**config.mk**
```make
export PLATFORM = asap7
export DESIGN_NAME = neuron_step_ctrl
export DESIGN_NICKNAME = d
export VERILOG_FILES = /design/src/rtl/neuron_step_ctrl.sv
export SDC_FILE = /design/constraint.sdc
export NUM_CORES = 1
export LEC_CHECK = 0
export ABC_AREA = 1
export BUFFER_PORTS_ARGS = -buffer_cell BUFx3_ASAP7_75t_R
export CAP_MARGIN = 20
export CORE_MARGIN = 2
export CORE_UTILIZATION = 25
export CORNER = WC
export DETAILED_ROUTE_END_ITERATION = 10
export PLACE_DENSITY = 0.46
export REMOVE_ABC_BUFFERS = 1
export SLEW_MARGIN = 20
export SYNTH_ARGS = -nofsm -noshare
export SYNTH_HDL_FRONTEND = slang
export SYNTH_SLANG_ARGS = --single-unit
export TNS_END_PERCENT = 10
```
**constraint.sdc**
```tcl
# times in ps, capacitances in fF
create_clock -name clk -period 641 [get_ports clk]
set_clock_uncertainty 20 [all_clocks]
set_input_delay 64.1 -clock clk [delete_from_list [all_inputs] [get_ports clk]]
set_output_delay 64.1 -clock clk [all_outputs]
set_load 1 [all_outputs]
```
**src/rtl/neuron_step_ctrl.sv**
```systemverilog
// neuron_step_ctrl: sequencer for the 21-bit Izhikevich neuron datapath.
// Replays a stimulus table into neu_I, one entry per evaluation step.
// It samples the step-final membrane potential, re-initialises the datapath
// after a spike, and reports spike events and a saturating spike count.
// Optional feature macro: NEU_TRACE_EN adds trace_valid/trace_v outputs that
// report the sampled v once per completed step.
module neuron_step_ctrl #(
    parameter int unsigned        DEPTH    = 16,
    parameter int unsigned        AW       = 4,
    parameter int unsigned        STEP_CYC = 8,
    parameter logic signed [20:0] SPIKE_TH = 21'sh0F000,
    parameter int unsigned        CNT_W    = 8
) (
    input  logic             clk,
    input  logic             set_n,
    input  logic             cfg_we,
    input  logic [AW-1:0]    cfg_addr,
    input  logic [20:0]      cfg_data,
    input  logic [AW:0]      n_steps,
    input  logic             start,
    input  logic             abort,
    output logic             busy,
    output logic             done,
    output logic             cfg_err,
    output logic             neu_set,
    output logic [20:0]      neu_I,
    input  logic [20:0]      neu_final,
    output logic             spike_valid,
    output logic [AW-1:0]    spike_step,
    output logic [20:0]      spike_v,
    output logic [CNT_W-1:0] spike_cnt
`ifdef NEU_TRACE_EN
    ,
    output logic             trace_valid,
    output logic [20:0]      trace_v
`endif
);

    localparam int unsigned CW = $clog2(STEP_CYC + 1);
    // cyc counts 0..STEP_CYC-1 through the datapath step, STEP_CYC is the evaluate cycle
    localparam logic [CW-1:0] CYC_SMP = CW'(STEP_CYC - 1);
    localparam logic [CW-1:0] CYC_EVL = CW'(STEP_CYC);

    typedef enum logic [2:0] {S_IDLE, S_INIT, S_RUN, S_SPK, S_DONE} state_t;

    state_t             state_q;
    logic [AW:0]        nsteps_q;
    logic [AW-1:0]      step_q;
    logic [CW-1:0]      cyc_q;
    logic signed [20:0] vs_q;
    logic [20:0]        tbl_q [DEPTH];

    logic               busy_w;
    logic [AW:0]        step_inc;
    logic [AW-1:0]      step_nxt;
    logic               last_step;

    assign busy_w    = (state_q == S_INIT) || (state_q == S_RUN) || (state_q == S_SPK);
    assign busy      = busy_w;
    assign step_inc  = {1'b0, step_q} + {{AW{1'b0}}, 1'b1};
    assign step_nxt  = step_q + {{(AW-1){1'b0}}, 1'b1};
    assign last_step = (step_inc == nsteps_q);

    // Stimulus table: host writes are accepted only while no run is active
    always_ff @(posedge clk) begin
        if (cfg_we && !busy_w) begin
            tbl_q[cfg_addr] <= cfg_data;
        end
    end

    // Run sequencer with registered datapath controls and host-side reports
    always_ff @(posedge clk or negedge set_n) begin
        if (!set_n) begin
            state_q     <= S_IDLE;
            nsteps_q    <= '0;
            step_q      <= '0;
            cyc_q       <= '0;
            vs_q        <= '0;
            done        <= 1'b0;
            cfg_err     <= 1'b0;
            neu_set     <= 1'b1;
            neu_I       <= '0;
            spike_valid <= 1'b0;
            spike_step  <= '0;
            spike_v     <= '0;
            spike_cnt   <= '0;
`ifdef NEU_TRACE_EN
            trace_valid <= 1'b0;
            trace_v     <= '0;
`endif
        end else begin
            done        <= 1'b0;
            spike_valid <= 1'b0;
            cfg_err     <= cfg_we && busy_w;
`ifdef NEU_TRACE_EN
            trace_valid <= 1'b0;
`endif
            case (state_q)
                S_IDLE: begin
                    neu_set <= 1'b1;
                    if (start && !abort) begin
                        nsteps_q  <= n_steps;
                        spike_cnt <= '0;
                        if (n_steps == '0) begin
                            state_q <= S_DONE;
                            done    <= 1'b1;
                        end else begin
                            state_q <= S_INIT;
                            step_q  <= '0;
                            cyc_q   <= '0;
                            neu_I   <= tbl_q[0];
                        end
                    end
                end
                S_INIT: begin
                    if (abort) begin
                        state_q <= S_IDLE;
                        neu_set <= 1'b1;
                    end else if (cyc_q != '0) begin
                        state_q <= S_RUN;
                        cyc_q   <= '0;
                        neu_set <= 1'b0;
                    end else begin
                        cyc_q <= CW'(1);
                    end
                end
                S_RUN: begin
                    if (abort) begin
                        state_q <= S_IDLE;
                        neu_set <= 1'b1;
                    end else if (cyc_q == CYC_EVL) begin
`ifdef NEU_TRACE_EN
                        trace_valid <= 1'b1;
                        trace_v     <= vs_q;
`endif
                        if (vs_q >= SPIKE_TH) begin
                            state_q     <= S_SPK;
                            neu_set     <= 1'b1;
                            spike_valid <= 1'b1;
                            spike_step  <= step_q;
                            spike_v     <= vs_q;
                            if (spike_cnt != '1) begin
                                spike_cnt <= spike_cnt + {{(CNT_W-1){1'b0}}, 1'b1};
                            end
                        end else if (last_step) begin
                            state_q <= S_DONE;
                            neu_set <= 1'b1;
                            done    <= 1'b1;
                        end else begin
                            step_q <= step_nxt;
                            cyc_q  <= '0;
                            neu_I  <= tbl_q[step_nxt];
                        end
                    end else begin
                        if (cyc_q == CYC_SMP) begin
                            vs_q <= neu_final;
                        end
                        cyc_q <= cyc_q + CW'(1);
                    end
                end
                S_SPK: begin
                    if (abort) begin
                        state_q <= S_IDLE;
                    end else if (last_step) begin
                        state_q <= S_DONE;
                        done    <= 1'b1;
                    end else begin
                        state_q <= S_RUN;
                        neu_set <= 1'b0;
                        step_q  <= step_nxt;
                        cyc_q   <= '0;
                        neu_I   <= tbl_q[step_nxt];
                    end
                end
                S_DONE: begin
                    state_q <= S_IDLE;
                    neu_set <= 1'b1;
                end
                default: begin
                    state_q <= S_IDLE;
                    neu_set <= 1'b1;
                end
            endcase
        end
    end

endmodule
```
=== Word level (Yosys, flattened, before mapping) ===
Memories as Yosys holds them, arrays and structs flattened.
Index checks and enable logic that the tools add are counted.

* Add/sub/neg operators: 4
* Multipliers: 0
* Divide/modulo/power cells: 0
* $lt $le $gt $ge: 1
* Eq/ne operators: 21
* Shift operators: 0
* Multiplexer cells: 64
* Bitwise logic cells: 2
* Reductions and logical operators: 21

{| class="wikitable"
|+ Operators by type and width
! kind !! count
|-
| 21-bit 2-to-1 mux || 7
|-
| 21-bit one-hot mux with 3 select lines || 1
|-
| 4-bit 2-to-1 mux || 13
|-
| 8-bit 2-to-1 mux || 5
|-
| 3-bit 2-to-1 mux || 10
|-
| 1-bit 2-to-1 mux || 22
|-
| 21-bit by 17-bit greater-or-equal comparator with 1-bit output (second input constant) || 1
|-
| 4-bit one-hot mux with 4 select lines || 1
|-
| 8-bit one-hot mux with 2 select lines || 1
|-
| 2-bit inequality test (second input constant) || 7
|-
| 7-bit AND reduction || 2
|-
| 3-bit one-hot mux with 4 select lines || 1
|-
| 4-bit one-hot mux with 3 select lines || 1
|-
| 4-bit AND reduction || 3
|-
| 4-bit by 1-bit adder with 4-bit output (second input constant) || 2
|-
| 8-bit by 1-bit adder with 8-bit output (second input constant) || 1
|-
| 8-bit inequality test (second input constant) || 1
|-
| 4-bit nonzero test || 2
|-
| 3-bit by 2-bit equality test with 1-bit output (second input constant) || 2
|-
| 2-bit by 1-bit inequality test with 1-bit output (second input constant) || 3
|-
| 3-bit by 2-bit inequality test with 1-bit output (second input constant) || 2
|-
| 1-bit one-hot mux with 3 select lines || 2
|-
| 6-bit AND reduction || 1
|-
| 4-bit by 1-bit adder with 5-bit output (second input constant) || 1
|-
| 16 further kinds || 21
|}

* Register bits: 95
* Latch bits: 0
* Memory bits (writable): 336
* ROM bits: 0
* Input bits: 56
* Output and inout port bits: 59
* Logic and storage cells: 127
* Memories: 1

{| class="wikitable"
|+ Memories
! name !! depth !! width !! read ports !! clocked after Yosys merged registers in !! write ports !! line !! text
|-
| tbl_q || 16 || 21 || 2 || 0 || 1 || 51 || <nowiki>logic [20:0] tbl_q [DEPTH];</nowiki>
|}

=== Logic depth before layout (Yosys ltp) ===
Gate-level depths: netlist of the first run.

* Depth after elaboration: 7
* Gate-level depth with buffers: 12
* Depth with buffers taken out: 10

=== Worst setup path before layout of the first run ===
OpenSTA, ideal clock, no wires.

* Kind: register to register
* Start: register step_q[1]
* End: register neu_I[10]
* Setup time: 36.2 ps
* Data arrival time: 481.4 ps
* Data required time: 584.8 ps
* Slack: 103.4 ps
* Stages on the path, launching flop included: 11
* Path buffers: 2
* Period minus slack after synthesis: 537.6 ps
* Cells stage by stage: DFFASRHQNx1 BUFx2 NOR2x1 XOR2x2 XOR2x2 INVx1 NAND3x2 OAI21x1 BUFx3 NAND2x1 NAND2x1

* Longest elaborated chain between the ends: 7

{| class="wikitable"
|+ RTL lines
! item !! line !! text
|-
| start: declaration || 48 || <nowiki>logic [AW-1:0] step_q;</nowiki>
|-
| start signal: assignment || 150 || <nowiki>step_q <= step_nxt;</nowiki>
|-
| start signal: assignment || 170 || <nowiki>step_q <= step_nxt;</nowiki>
|-
| 4-bit by 1-bit adder with 4-bit output / 4-bit by 1-bit adder with 5-bit output (equally long branches) || 61, 60 ||
|-
| memory 16 x 21 bit / 5-bit equality test (equally long branches) || - ||
|-
| 21-bit 2-to-1 mux (*) || 145, 164 ||
|-
| 21-bit 2-to-1 mux || 136 || <nowiki>if (vs_q >= SPIKE_TH) begin</nowiki>
|-
| 21-bit 2-to-1 mux || 131 || <nowiki>end else if (cyc_q == CYC_EVL) begin</nowiki>
|-
| 21-bit 2-to-1 mux || 128 || <nowiki>if (abort) begin</nowiki>
|-
| 21-bit one-hot mux with 3 select lines (*) || 98 || <nowiki>case (state_q)</nowiki>
|-
| end signal: assignment || 111 || <nowiki>neu_I <= tbl_q[0];</nowiki>
|-
| end signal: assignment || 152 || <nowiki>neu_I <= tbl_q[step_nxt];</nowiki>
|-
| end signal: assignment || 172 || <nowiki>neu_I <= tbl_q[step_nxt];</nowiki>
|-
| end: declaration || 26 || <nowiki>output logic [20:0] neu_I,</nowiki>
|}

Mark *: on every way between the ends. The rest lies on a longest branch, timed or not. The select of a mux whose other input is x is not followed.
A chain may end at the register's enable or synchronous reset.

=== Final worst setup path of the first run ===
* Start: register state_q[0]
* End: memory tbl_q[2][3]

* Longest elaborated chain between the ends: 7

{| class="wikitable"
|+ RTL lines
! item !! line !! text
|-
| start: declaration || 46 || <nowiki>state_t state_q;</nowiki>
|-
| start signal: assignment || 74 || <nowiki>state_q <= S_IDLE;</nowiki>
|-
| start signal: assignment || 105 || <nowiki>state_q <= S_DONE;</nowiki>
|-
| start signal: assignment || 108 || <nowiki>state_q <= S_INIT;</nowiki>
|-
| 3-bit by 1-bit equality test with 1-bit output / 3-bit by 2-bit equality test with 1-bit output (equally long branches) || 58 || <nowiki>assign busy_w = (state_q == S_INIT) || (state_q == S_RUN) || (state_q == S_SPK);</nowiki>
|-
| 1-bit logical OR || 58 ||
|-
| 1-bit logical OR (*) || 58 ||
|-
| 1-bit logical NOT (*) || 66 || <nowiki>if (cfg_we && !busy_w) begin</nowiki>
|-
| 1-bit logical AND (*) || 66 ||
|-
| 1-bit 2-to-1 mux (*) || 66 ||
|-
| 1-bit 2-to-1 mux (not written as such) (*) || 67 || <nowiki>tbl_q[cfg_addr] <= cfg_data;</nowiki>
|-
| end: declaration || 51 ||
|}

Mark *: on every way between the ends. The rest lies on a longest branch, timed or not.

==> flow_metrics.env, run 1 <==
export IMPL_status="complete, no violations"
export IMPL_synth_area_leaders="DFFHQNx1, OAI21x1, NAND2x1"
export IMPL_clock_sinks=431
export IMPL_grt_max_degree=44
export IMPL_grtUsagem3_pct=12.0
export IMPL_drcViolationCount=0
export IMPL_slew_violations=0
export IMPL_fmax_mhz=1650
export IMPL_drtAntennaViolNets=0
export IMPL_path_delay_family="simple AND/OR/NAND/NOR gates"
export IMPL_ios=115
export IMPL_cp_num_cells=9
export IMPL_dr_pass1_iters=4
export IMPL_cp_num_buf_inv=3
export IMPL_arrival_ps=695
export IMPL_max_clock_path_buffers=3
export IMPL_clk_latency_ps=143
export IMPL_rsz0062_at_grt="false"
export IMPL_crit_path_start_kind="flop"
export IMPL_finalInstanceArea_um2=341
export IMPL_rows=127
export IMPL_design_power_total_mw=2.74
export IMPL_cts_clk_slew_worst_paths_ps=26
export IMPL_finalNetCount=2443
export IMPL_netlist_instances=2123
export IMPL_pwr_density_cell_nw_per_um2=8060
export IMPL_start_util_pct=25.4
export IMPL_yosysMostFrequentCell="NAND2x1"
export IMPL_synth_ff_type="DFFHQNx1"
export IMPL_fillerInstances=5308
export IMPL_clockRootBuffer="BUFx8"
export IMPL_r2r_slack_ps=36
export IMPL_yosys_cell_types_count=25
export IMPL_power_leakage_nw=3840
export IMPL_crit_slowest_cell="DFFASRHQNx1"
export IMPL_cp_slowest_stage_delay_ps=102
export IMPL_irDropWorstVdd_mv=2.41
export IMPL_final_core_util_pct=28.7
export IMPL_synthArstFlopShare_pct=22.0
export IMPL_end_kind="flop"
export IMPL_grt_pass1_vias=18100
export IMPL_period_needed_ps=605
export IMPL_wl_per_cell_um=2.82
export IMPL_core_area_um2=1190
export IMPL_use_m2_pct=15.6
export IMPL_die_area_um2=1500
export IMPL_grt_use_total_pct=6.09
export IMPL_totalNegativeSetupSlack_ps=0
export IMPL_ys_seq_elements=431
export IMPL_crit_chain="INVx1, AND3x1, INVx1, AND3x1, AND3x1, AND3x1, BUFx3, NAND2x1, OAI21x1"
export IMPL_busiest_layer="M2"
export IMPL_startpoint="state_q[0]"
export IMPL_numCtsBuffers=26
export IMPL_tightest_slew_ps=189
export IMPL_routed_wl_mm=7.70
export IMPL_worstRegToRegCells=9
export IMPL_hold_violations=0
export IMPL_grt_overflow_total=0
export IMPL_setup_viol=0
export IMPL_reg2reg_to="tbl_q[2][3]"
export IMPL_dp_hpwl_mm=5.04
export IMPL_crit_path_max_fanout=18
export IMPL_drive_gt1_share_pct=17.8
export IMPL_finalCritPeriodShare_pct=94.4
export IMPL_postCtsSetupRepairBufs=0
export IMPL_fp_dieW_um=38.7
export IMPL_htree_levels=1
export IMPL_initialDrtViolationCount=249
export IMPL_yosys_warnings=1
export IMPL_yosysTopAreaCellShare_pct=32.5
export IMPL_areaGrowthSynthToFinish_pct=13.1
export IMPL_drv_cap=0
export IMPL_grt_pass1_wl_mm=11.3
export IMPL_vias_per_cell=7.33
export IMPL_port_buffers=114
export IMPL_diodes=0
export IMPL_postSynthAreaPerCell_um2=0.142
export IMPL_syn_area_um2=301
export IMPL_gp_congestion=0.543
export IMPL_cts_tree="built"
export IMPL_yosys_top_cells_count="NAND2x1, OAI21x1, DFFHQNx1, BUFx2, OAI22x1"
export IMPL_worst_path_most_repeated_cell="AND3x1"
export IMPL_timing_slew_headroom_pct=41.0
export IMPL_m4_usage_pct=1.18
export IMPL_vias=20000
export IMPL_yosys_area_top_type="DFFHQNx1"
export IMPL_cp_data_required_time_ps=731
export IMPL_r2r_start="state_q[0]"
export IMPL_seq_area_frac_synth_pct=44.5
export IMPL_crit_path_end="tbl_q[2][3]"
export IMPL_place_area_um2=318
export IMPL_fp_dieH_um=38.7
export IMPL_crit_type="flop to flop"
export IMPL_hp_class="input port to flop"
power breakdown:
group / internal [mW] / switching, mW / total (mW)
logic: 0.379 / 0.463 / 0.845
registers: 1.12 / 0.256 / 1.38
clock network: 0.291 / 0.225 / 0.517
final cells by class:
class / instances / area (µm²) / area share, %
Timing Repair Buffer: 339 / 28.9 / 8.49
Tap cell: 318 / 9.27 / 2.72
Multi-Input combinational cell: 1390 / 148 / 43.4
Inverter: 104 / 4.68 / 1.37
Sequential cell: 431 / 134 / 39.3
Tie cell: 95 / 4.16 / 1.22
Clock buffer: 45 / 11.4 / 3.34
Clock inverter: 3 / 0.219 / 0.0642
routing by layer:
layer	routed length, µm	share of wire, %
M2	3470	45
M3	3610	47
M4	468	6.1
M5	148	1.9
M6	0	0
M7	0	0
tightest hold or removal path: stages:
cell and delay (ps):
BUFx2 23, BUFx3 25, BUFx2 27, AO21x1 30
BUFx2 27
registers in the layout, summed over array words and instances, names as in the netlist, 3 cells and up:
name,count
tbl_q,336
neu_I,21
spike_v,21
vs_q,21
spike_cnt,8
nsteps_q,5
cyc_q,4
spike_step,4
step_q,4
state_q,3
worst min-delay path by stage:
stage / startpoint / end / slack (ps) / cells after the start
6_report: neu_final[2] / vs_q[2] / 9 / 5
4_1_cts: neu_final[19] / vs_q[19] / 0.1 / 5
5_1_grt: neu_final[9] / vs_q[9] / -0.8 / 5
2_1_floorplan: set_n / neu_set / 1 / 0
3_5_place_dp: tbl_q[4][11] / tbl_q[4][11] / 56 / 1
3_3_place_gp: tbl_q[4][11] / tbl_q[4][11] / 56 / 1
per-stage QoR:
| step | std cells | setup WS [ps] | hold WS [ps] |
|---|---|---|---|
| floorplan | 2020 | -574 | 1.26 |
| finish | 2725 | 36.2 | 8.77 |
| CTS | 2722 | 6.27 | 0.123 |
| global route | 2725 | 3.37 | -0.775 |
| global placement | 2527 | 49.3 | 55.8 |
| detailed placement | 2527 | 47.1 | 56.3 |
placed cells by master (no fill, tap or decap), types with 5 or more instances in the layout:
master       netlist  routed
TIEHIx1            1      95
AND3x1            35      35
BUFx5              0      14
INVx1            104      99
OAI21x1          447     447
OR3x1              6       6
BUFx8              0       5
AOI21x1           58      58
NOR2x1           103     103
BUFx3              8     127
BUFx2            189     178
BUFx10             0       6
AO21x1            75      75
NAND3x1            8       8
OA21x2            14      14
NAND2x1          449     449
XOR2x2             8       8
DFFASRHQNx1       95      95
BUFx16f            0      24
AND2x2            10      10
BUFx6f             0      23
OAI22x1          167     167
DFFHQNx1         336     336
what timing repair did:
action | 4_1_cts | 5_1_grt
setup endpoints to repair | 0 | 1
hold buffers | 147 | 3
hold endpoints to repair | 407 | 3
kinds of logic after synthesis:
logic type / Yosys count / synth area share (%)
and+or+nand+nor: 619 / 18.3
xor gates and xnor gates: 9 / 0.480
other: 1 / 0.0145
buffers and inverters: 301 / 6.32
DFF: 431 / 44.5
AOI/OAI and AO/OA: 762 / 30.4
(Power assumes the default switching activity.)
==> run 2: changes to the inputs <==
REMOVE_ABC_BUFFERS = default   (was 1)
==> run 2 against run 1 <==
Die area is the same. Maximum frequency shrank 0.75%. Via count shrank 0.23%. Wire length shrank 0.69%. Worst setup slack lost 4.6 ps. Cell area grew 0.53%. Register-to-register slack gained 4 ps. Non-clock buffer count grew 20. Largest power group unchanged. Highest routed layer unchanged.
==> flow_metrics.env, run 2 (synthesis results as in run 1) <==
export IMPL_finalInstanceArea_um2=342
export IMPL_hold_violations=0
export IMPL_grt_max_degree=64
export IMPL_crit_type="flop to output pin"
export IMPL_largest_reg_flops=336
export IMPL_hp_class="input port to async pin"
export IMPL_diodes=0
export IMPL_final_cell_mix="NAND2x1, OAI21x1, DFFHQNx1, BUFx2, OAI22x1"
export IMPL_period_needed_ps=609
export IMPL_cp_slowest_stage_delay_ps=122
export IMPL_port_buffers=114
export IMPL_finalCritPeriodShare_pct=95.1
export IMPL_cp_data_required_time_ps=557
export IMPL_htree_levels=1
export IMPL_core_area_um2=1190
export IMPL_finalNetCount=2464
export IMPL_layout_area_seq_um2=134
export IMPL_max_clock_path_buffers=3
export IMPL_multiInputGateArea_um2=148
export IMPL_power_leakage_nw=3870
export IMPL_setup_ws_ps=31.6
export IMPL_routed_wl_mm=7.64
export IMPL_areaGrowthSynthToFinish_pct=13.7
export IMPL_wl_m3_mm=3.71
export IMPL_drcViolationCount=0
export IMPL_gp_congestion=0.541
export IMPL_cts_clk_slew_worst_paths_ps=23
export IMPL_setup_viol=0
export IMPL_crit_path_max_fanout=28
export IMPL_grt_use_total_pct=6.05
export IMPL_ios=115
export IMPL_wl_per_cell_um=2.78
export IMPL_grt_pass1_vias=18200
export IMPL_grt_overflow_total=0
export IMPL_fmax_mhz=1640
export IMPL_drtAntennaViolNets=0
export IMPL_fp_dieW_um=38.7
export IMPL_drt_m2_wl_mm=3.31
export IMPL_irDropWorstVdd_mv=3.32
export IMPL_die_area_um2=1500
export IMPL_rsz0062_at_grt="false"
export IMPL_layout_commonest_cell="NAND2x1"
export IMPL_slew_violations=0
export IMPL_numCtsBuffers=27
export IMPL_layoutNonFillerInstCount=2747
export IMPL_timing_slew_headroom_pct=33.9
export IMPL_crit_slowest_cell="DFFASRHQNx1"
export IMPL_dp_hpwl_mm=5.22
export IMPL_status="complete, no violations"
export IMPL_max_flop_register="tbl_q"
export IMPL_cts_tree="built"
export IMPL_m4_length_um=417
export IMPL_fillerInstances=5198
export IMPL_tightest_slew_ps=211
export IMPL_clk_latency_ps=148
export IMPL_initialDrtViolationCount=269
export IMPL_clock_sinks=431
export IMPL_drive_gt1_share_pct=18.5
export IMPL_end_kind="output pin"
export IMPL_dr_pass1_iters=3
export IMPL_grt_pass1_wl_mm=11.3
export IMPL_pwr_density_cell_nw_per_um2=8030
export IMPL_vias_per_cell=7.26
export IMPL_totalNegativeSetupSlack_ps=0
export IMPL_fp_dieH_um=38.7
export IMPL_start_util_pct=25.4
export IMPL_dp_slack_ps=52.5
export IMPL_clockRootBuffer="BUFx8"
export IMPL_drv_cap=0
export IMPL_crit_chain="INVx1, NOR2x1, INVx2, BUFx4f, NAND2x1, BUFx3"
export IMPL_final_core_util_pct=28.8
export IMPL_rows=127
export IMPL_crit_path_start_kind="flop"
export IMPL_dp_cells=2537
export IMPL_vias=19900
export IMPL_arrival_ps=525
export IMPL_routed_top_layer="M5"
export IMPL_place_area_um2=319
==> run 2: layout make-up <==
class | instances | area share, %
multi-input combinational | 1390 | 43.2
sequential | 431 | 39.1
timing repair buffer | 359 | 8.83
clock buffer | 42 | 3.25
tap | 318 | 2.71
inverter | 104 | 1.37
tie | 95 | 1.21
clock inverter | 8 | 0.281
==> run 2: through the flow <==
stage / total power [mW] / hold WS (ps)
detailed placement: 2.24 / 56.5
global route: 2.86 / 3.78
floorplan: 2.07 / 1.26
global placement: 2.23 / 56.1
CTS: 2.77 / 1.63
finish: 2.75 / 8.12
==> run 2: critical path: cells and delay by family (launching register included) <==
family / cells / cell delay (ps)
flip-flops: 1 / 122
buffers and inverters: 4 / 182
AND/OR/NAND/NOR: 2 / 74
==> run 2: path summary, 6_finish.rpt <==
check                              from       endpoint  slack [ps]  cells past startpoint
max                          state_q[2]           busy          32                      6
min                               set_n   spike_cnt[4]           8                      5
max reg2reg                  state_q[0]  tbl_q[11][17]          40                      9
min reg2reg                tbl_q[4][11]   tbl_q[4][11]          56                      1
max in group asynchronous         set_n      neu_I[17]         514                      5
min in group clk                  abort       cyc_q[0]          12                      6
==> run 2: report_power, final <==
part	internal, mW	total, mW	leakage, nW	switching (mW)
clock	0.291	0.527	251	0.236
sequential	1.12	1.38	1290	0.257
combinational	0.383	0.841	2330	0.455
==> run 2: timing repair <==
item / in CTS / in global routing
hold buffers: 160 / 0
cloned: 0 / 0
endpoints found under the setup margin: 1 / 1
setup buffers: 0 / 0
endpoints found under the hold margin: 401 / 0
==> run 2: routing by layer <==
| metal | track usage, % | up-vias |
|---|---|---|
| M2 | 14.7 | 11600 |
| M3 | 12.4 | 685 |
| M5 | 1.15 | 0 |
| M1 | - | 7548 |
| M4 | 1.05 | 96 |
| M6 | 0 | 0 |
| M7 | 0 | - |
==> run 3: changes to the inputs <==
clock period = 610 ps   (was 641 ps; I/O delays follow)
==> run 3 against run 2 <==
Non-clock buffer count up 5. First-iteration DRC count down 6.3%. Cell area about the same. Via count down 0.13%. Clock power about the same. Global-route usage about the same. Sequential share of layout area about the same. Combinational power up 5.4%. Critical path type is now flop to flop.
==> flow_metrics.env, run 3 (synthesis results as in run 1) <==
export IMPL_areaGrowthSynthToFinish_pct=13.8
export IMPL_r2r_start="step_q[0]"
export IMPL_layout_commonest_cell="NAND2x1"
export IMPL_clockRootBuffer="BUFx8"
export IMPL_rsz0062_at_grt="true"
export IMPL_postCtsSetupRepairBufs=0
export IMPL_dr_pass1_iters=4
export IMPL_period_needed_ps=583
export IMPL_power_leakage_nw=3890
export IMPL_path_delay_family="simple AND/OR/NAND/NOR gates"
export IMPL_hold_violations=0
export IMPL_vias=19900
export IMPL_hold_end="nsteps_q[3]"
export IMPL_hold_depth=5
export IMPL_final_cell_mix="NAND2x1, OAI21x1, DFFHQNx1, BUFx2, OAI22x1"
export IMPL_status="complete, no violations"
export IMPL_largest_reg_flops=336
export IMPL_hp_start="n_steps[3]"
export IMPL_slew_violations=0
export IMPL_crit_chain="BUFx3, NAND2x1, BUFx6f, OAI22x1, OAI21x1, AOI21x1, NOR2x1, OAI21x1, NAND2x1, NAND2x1"
export IMPL_wl_per_cell_um=2.77
export IMPL_finalInstanceArea_um2=343
export IMPL_grt_overflow_total=0
export IMPL_cts_tree="built"
export IMPL_worst_path_most_repeated_cell="NAND2x1"
export IMPL_fmax_mhz=1720
export IMPL_drv_cap=0
export IMPL_crit_slowest_cell="DFFASRHQNx1"
export IMPL_numCtsBuffers=26
export IMPL_htree_levels=1
export IMPL_ios=115
export IMPL_rows=127
export IMPL_diodes=0
export IMPL_irDropWorstVdd_mv=2.83
export IMPL_place_area_um2=319
export IMPL_die_area_um2=1500
export IMPL_hp_class="input port to flop"
export IMPL_crit_path_max_fanout=16
export IMPL_max_clock_path_buffers=3
export IMPL_dp_hpwl_mm=5.33
export IMPL_grt_pass1_wl_mm=11.3
export IMPL_routed_wl_mm=7.60
export IMPL_port_buffers=114
export IMPL_crit_path_start_kind="flop"
export IMPL_timing_slew_headroom_pct=44.4
export IMPL_worstRegToRegCells=10
export IMPL_initialDrtViolationCount=252
export IMPL_drive_gt1_share_pct=18.6
export IMPL_max_flop_register="tbl_q"
export IMPL_grt_max_degree=64
export IMPL_arrival_ps=687
export IMPL_fillerInstances=5254
export IMPL_r2r_slack_ps=27
export IMPL_cp_data_required_time_ps=714
export IMPL_crit_type="flop to flop"
export IMPL_fp_dieH_um=38.7
export IMPL_dp_cells=2544
export IMPL_setup_viol=0
export IMPL_vias_per_cell=7.24
export IMPL_start_util_pct=25.4
export IMPL_fp_dieW_um=38.7
export IMPL_layoutNonFillerInstCount=2750
export IMPL_core_area_um2=1190
export IMPL_finalCritPeriodShare_pct=95.5
export IMPL_clk_latency_ps=145
export IMPL_finalNetCount=2468
export IMPL_drtAntennaViolNets=0
export IMPL_grt_pass1_vias=18300
export IMPL_grt_use_total_pct=6.02
export IMPL_gp_congestion=0.545
export IMPL_tightest_slew_ps=178
export IMPL_end_kind="flop"
export IMPL_reg2reg_to="neu_I[6]"
export IMPL_cp_slowest_stage_delay_ps=111
export IMPL_drcViolationCount=0
export IMPL_cp_num_buf_inv=2
export IMPL_pwr_density_cell_nw_per_um2=8370
export IMPL_cts_clk_slew_worst_paths_ps=25
export IMPL_clock_sinks=431
-- run 3: cell types whose count changed in the layout (fill, tap and decap cells not counted) --
cell | before | now
INVx5 | 1 | 3
BUFx3 | 128 | 135
BUFx4f | 8 | 4
INVx3 | 3 | 4
INVx8 | 1 | 0
INVx4 | 4 | 3
BUFx6f | 20 | 24
BUFx2 | 194 | 186
BUFx5 | 15 | 18
BUFx24 | 2 | 1
BUFx8 | 3 | 4
-- run 3: worst max-delay path by stage --
stage                          start  depth (start not counted)      endpoint  slack (ps)
final                      step_q[0]                         10      neu_I[6]          27
after floorplan            step_q[1]                         10     neu_I[10]          72
after detailed placement   step_q[0]                         10     neu_I[19]          34
after global routing      state_q[2]                          9   tbl_q[8][8]          -1
after global placement    state_q[2]                          9  tbl_q[8][19]          41
after CTS                 state_q[2]                          6          busy           8
-- run 3: worst reg2reg max path, stage delays in order (launching register included) --
cell	delay, ps
DFFASRHQNx1	111
BUFx3	54
NAND2x1	92
BUFx6f	76
OAI22x1	45
OAI21x1	37
AOI21x1	32
NOR2x1	29
OAI21x1	20
NAND2x1	29
NAND2x1	18
-- run 3: stage by stage --
step	TNS [ps]	setup WS, ps	hold WS (ps)	total power [mW]	utilization (%)
finish	0	27.4	13.7	2.87	28.9
floorplan	0	72.4	-1.84	2.18	-
global placement	0	41.1	56.1	2.35	26.9
detailed placement	0	34.1	56.6	2.36	26.9
CTS	0	7.59	0.923	2.89	28.8
global route	-1.51	-1.06	3.67	2.98	28.9
-- run 3: timing repair --
item | in CTS | in global routing
resized for setup | 3 | 1
endpoints found under the setup margin | 1 | 1
hold endpoints to repair | 401 | 3
hold buffers | 155 | 1
-- run 3: per-layer routing --
layer  wire length, µm  global-route usage, %
M4                 405                   1.09
M7                   0                      0
M5                 223                   1.24
M2                3220                   14.2
M6                   0                      0
M3                3760                   12.6
-- run 3: cell type report --
type | instances | area (µm²) | area share, %
Multi-Input combinational cell | 1390 | 148 | 43.2
Sequential cell | 431 | 134 | 39.1
Timing Repair Buffer | 364 | 31.2 | 9.11
Clock buffer | 39 | 10.4 | 3.03
Tap cell | 318 | 9.27 | 2.71
Inverter | 104 | 4.68 | 1.37
Tie cell | 95 | 4.16 | 1.21
Clock inverter | 9 | 1.01 | 0.294
-- run 3: power breakdown --
| group | leakage [nW] | switching [mW] | total, mW | internal [mW] |
|---|---|---|---|---|
| sequential | 1290 | 0.271 | 1.45 | 1.18 |
| clock | 235 | 0.244 | 0.530 | 0.286 |
| combinational | 2360 | 0.480 | 0.886 | 0.404 |
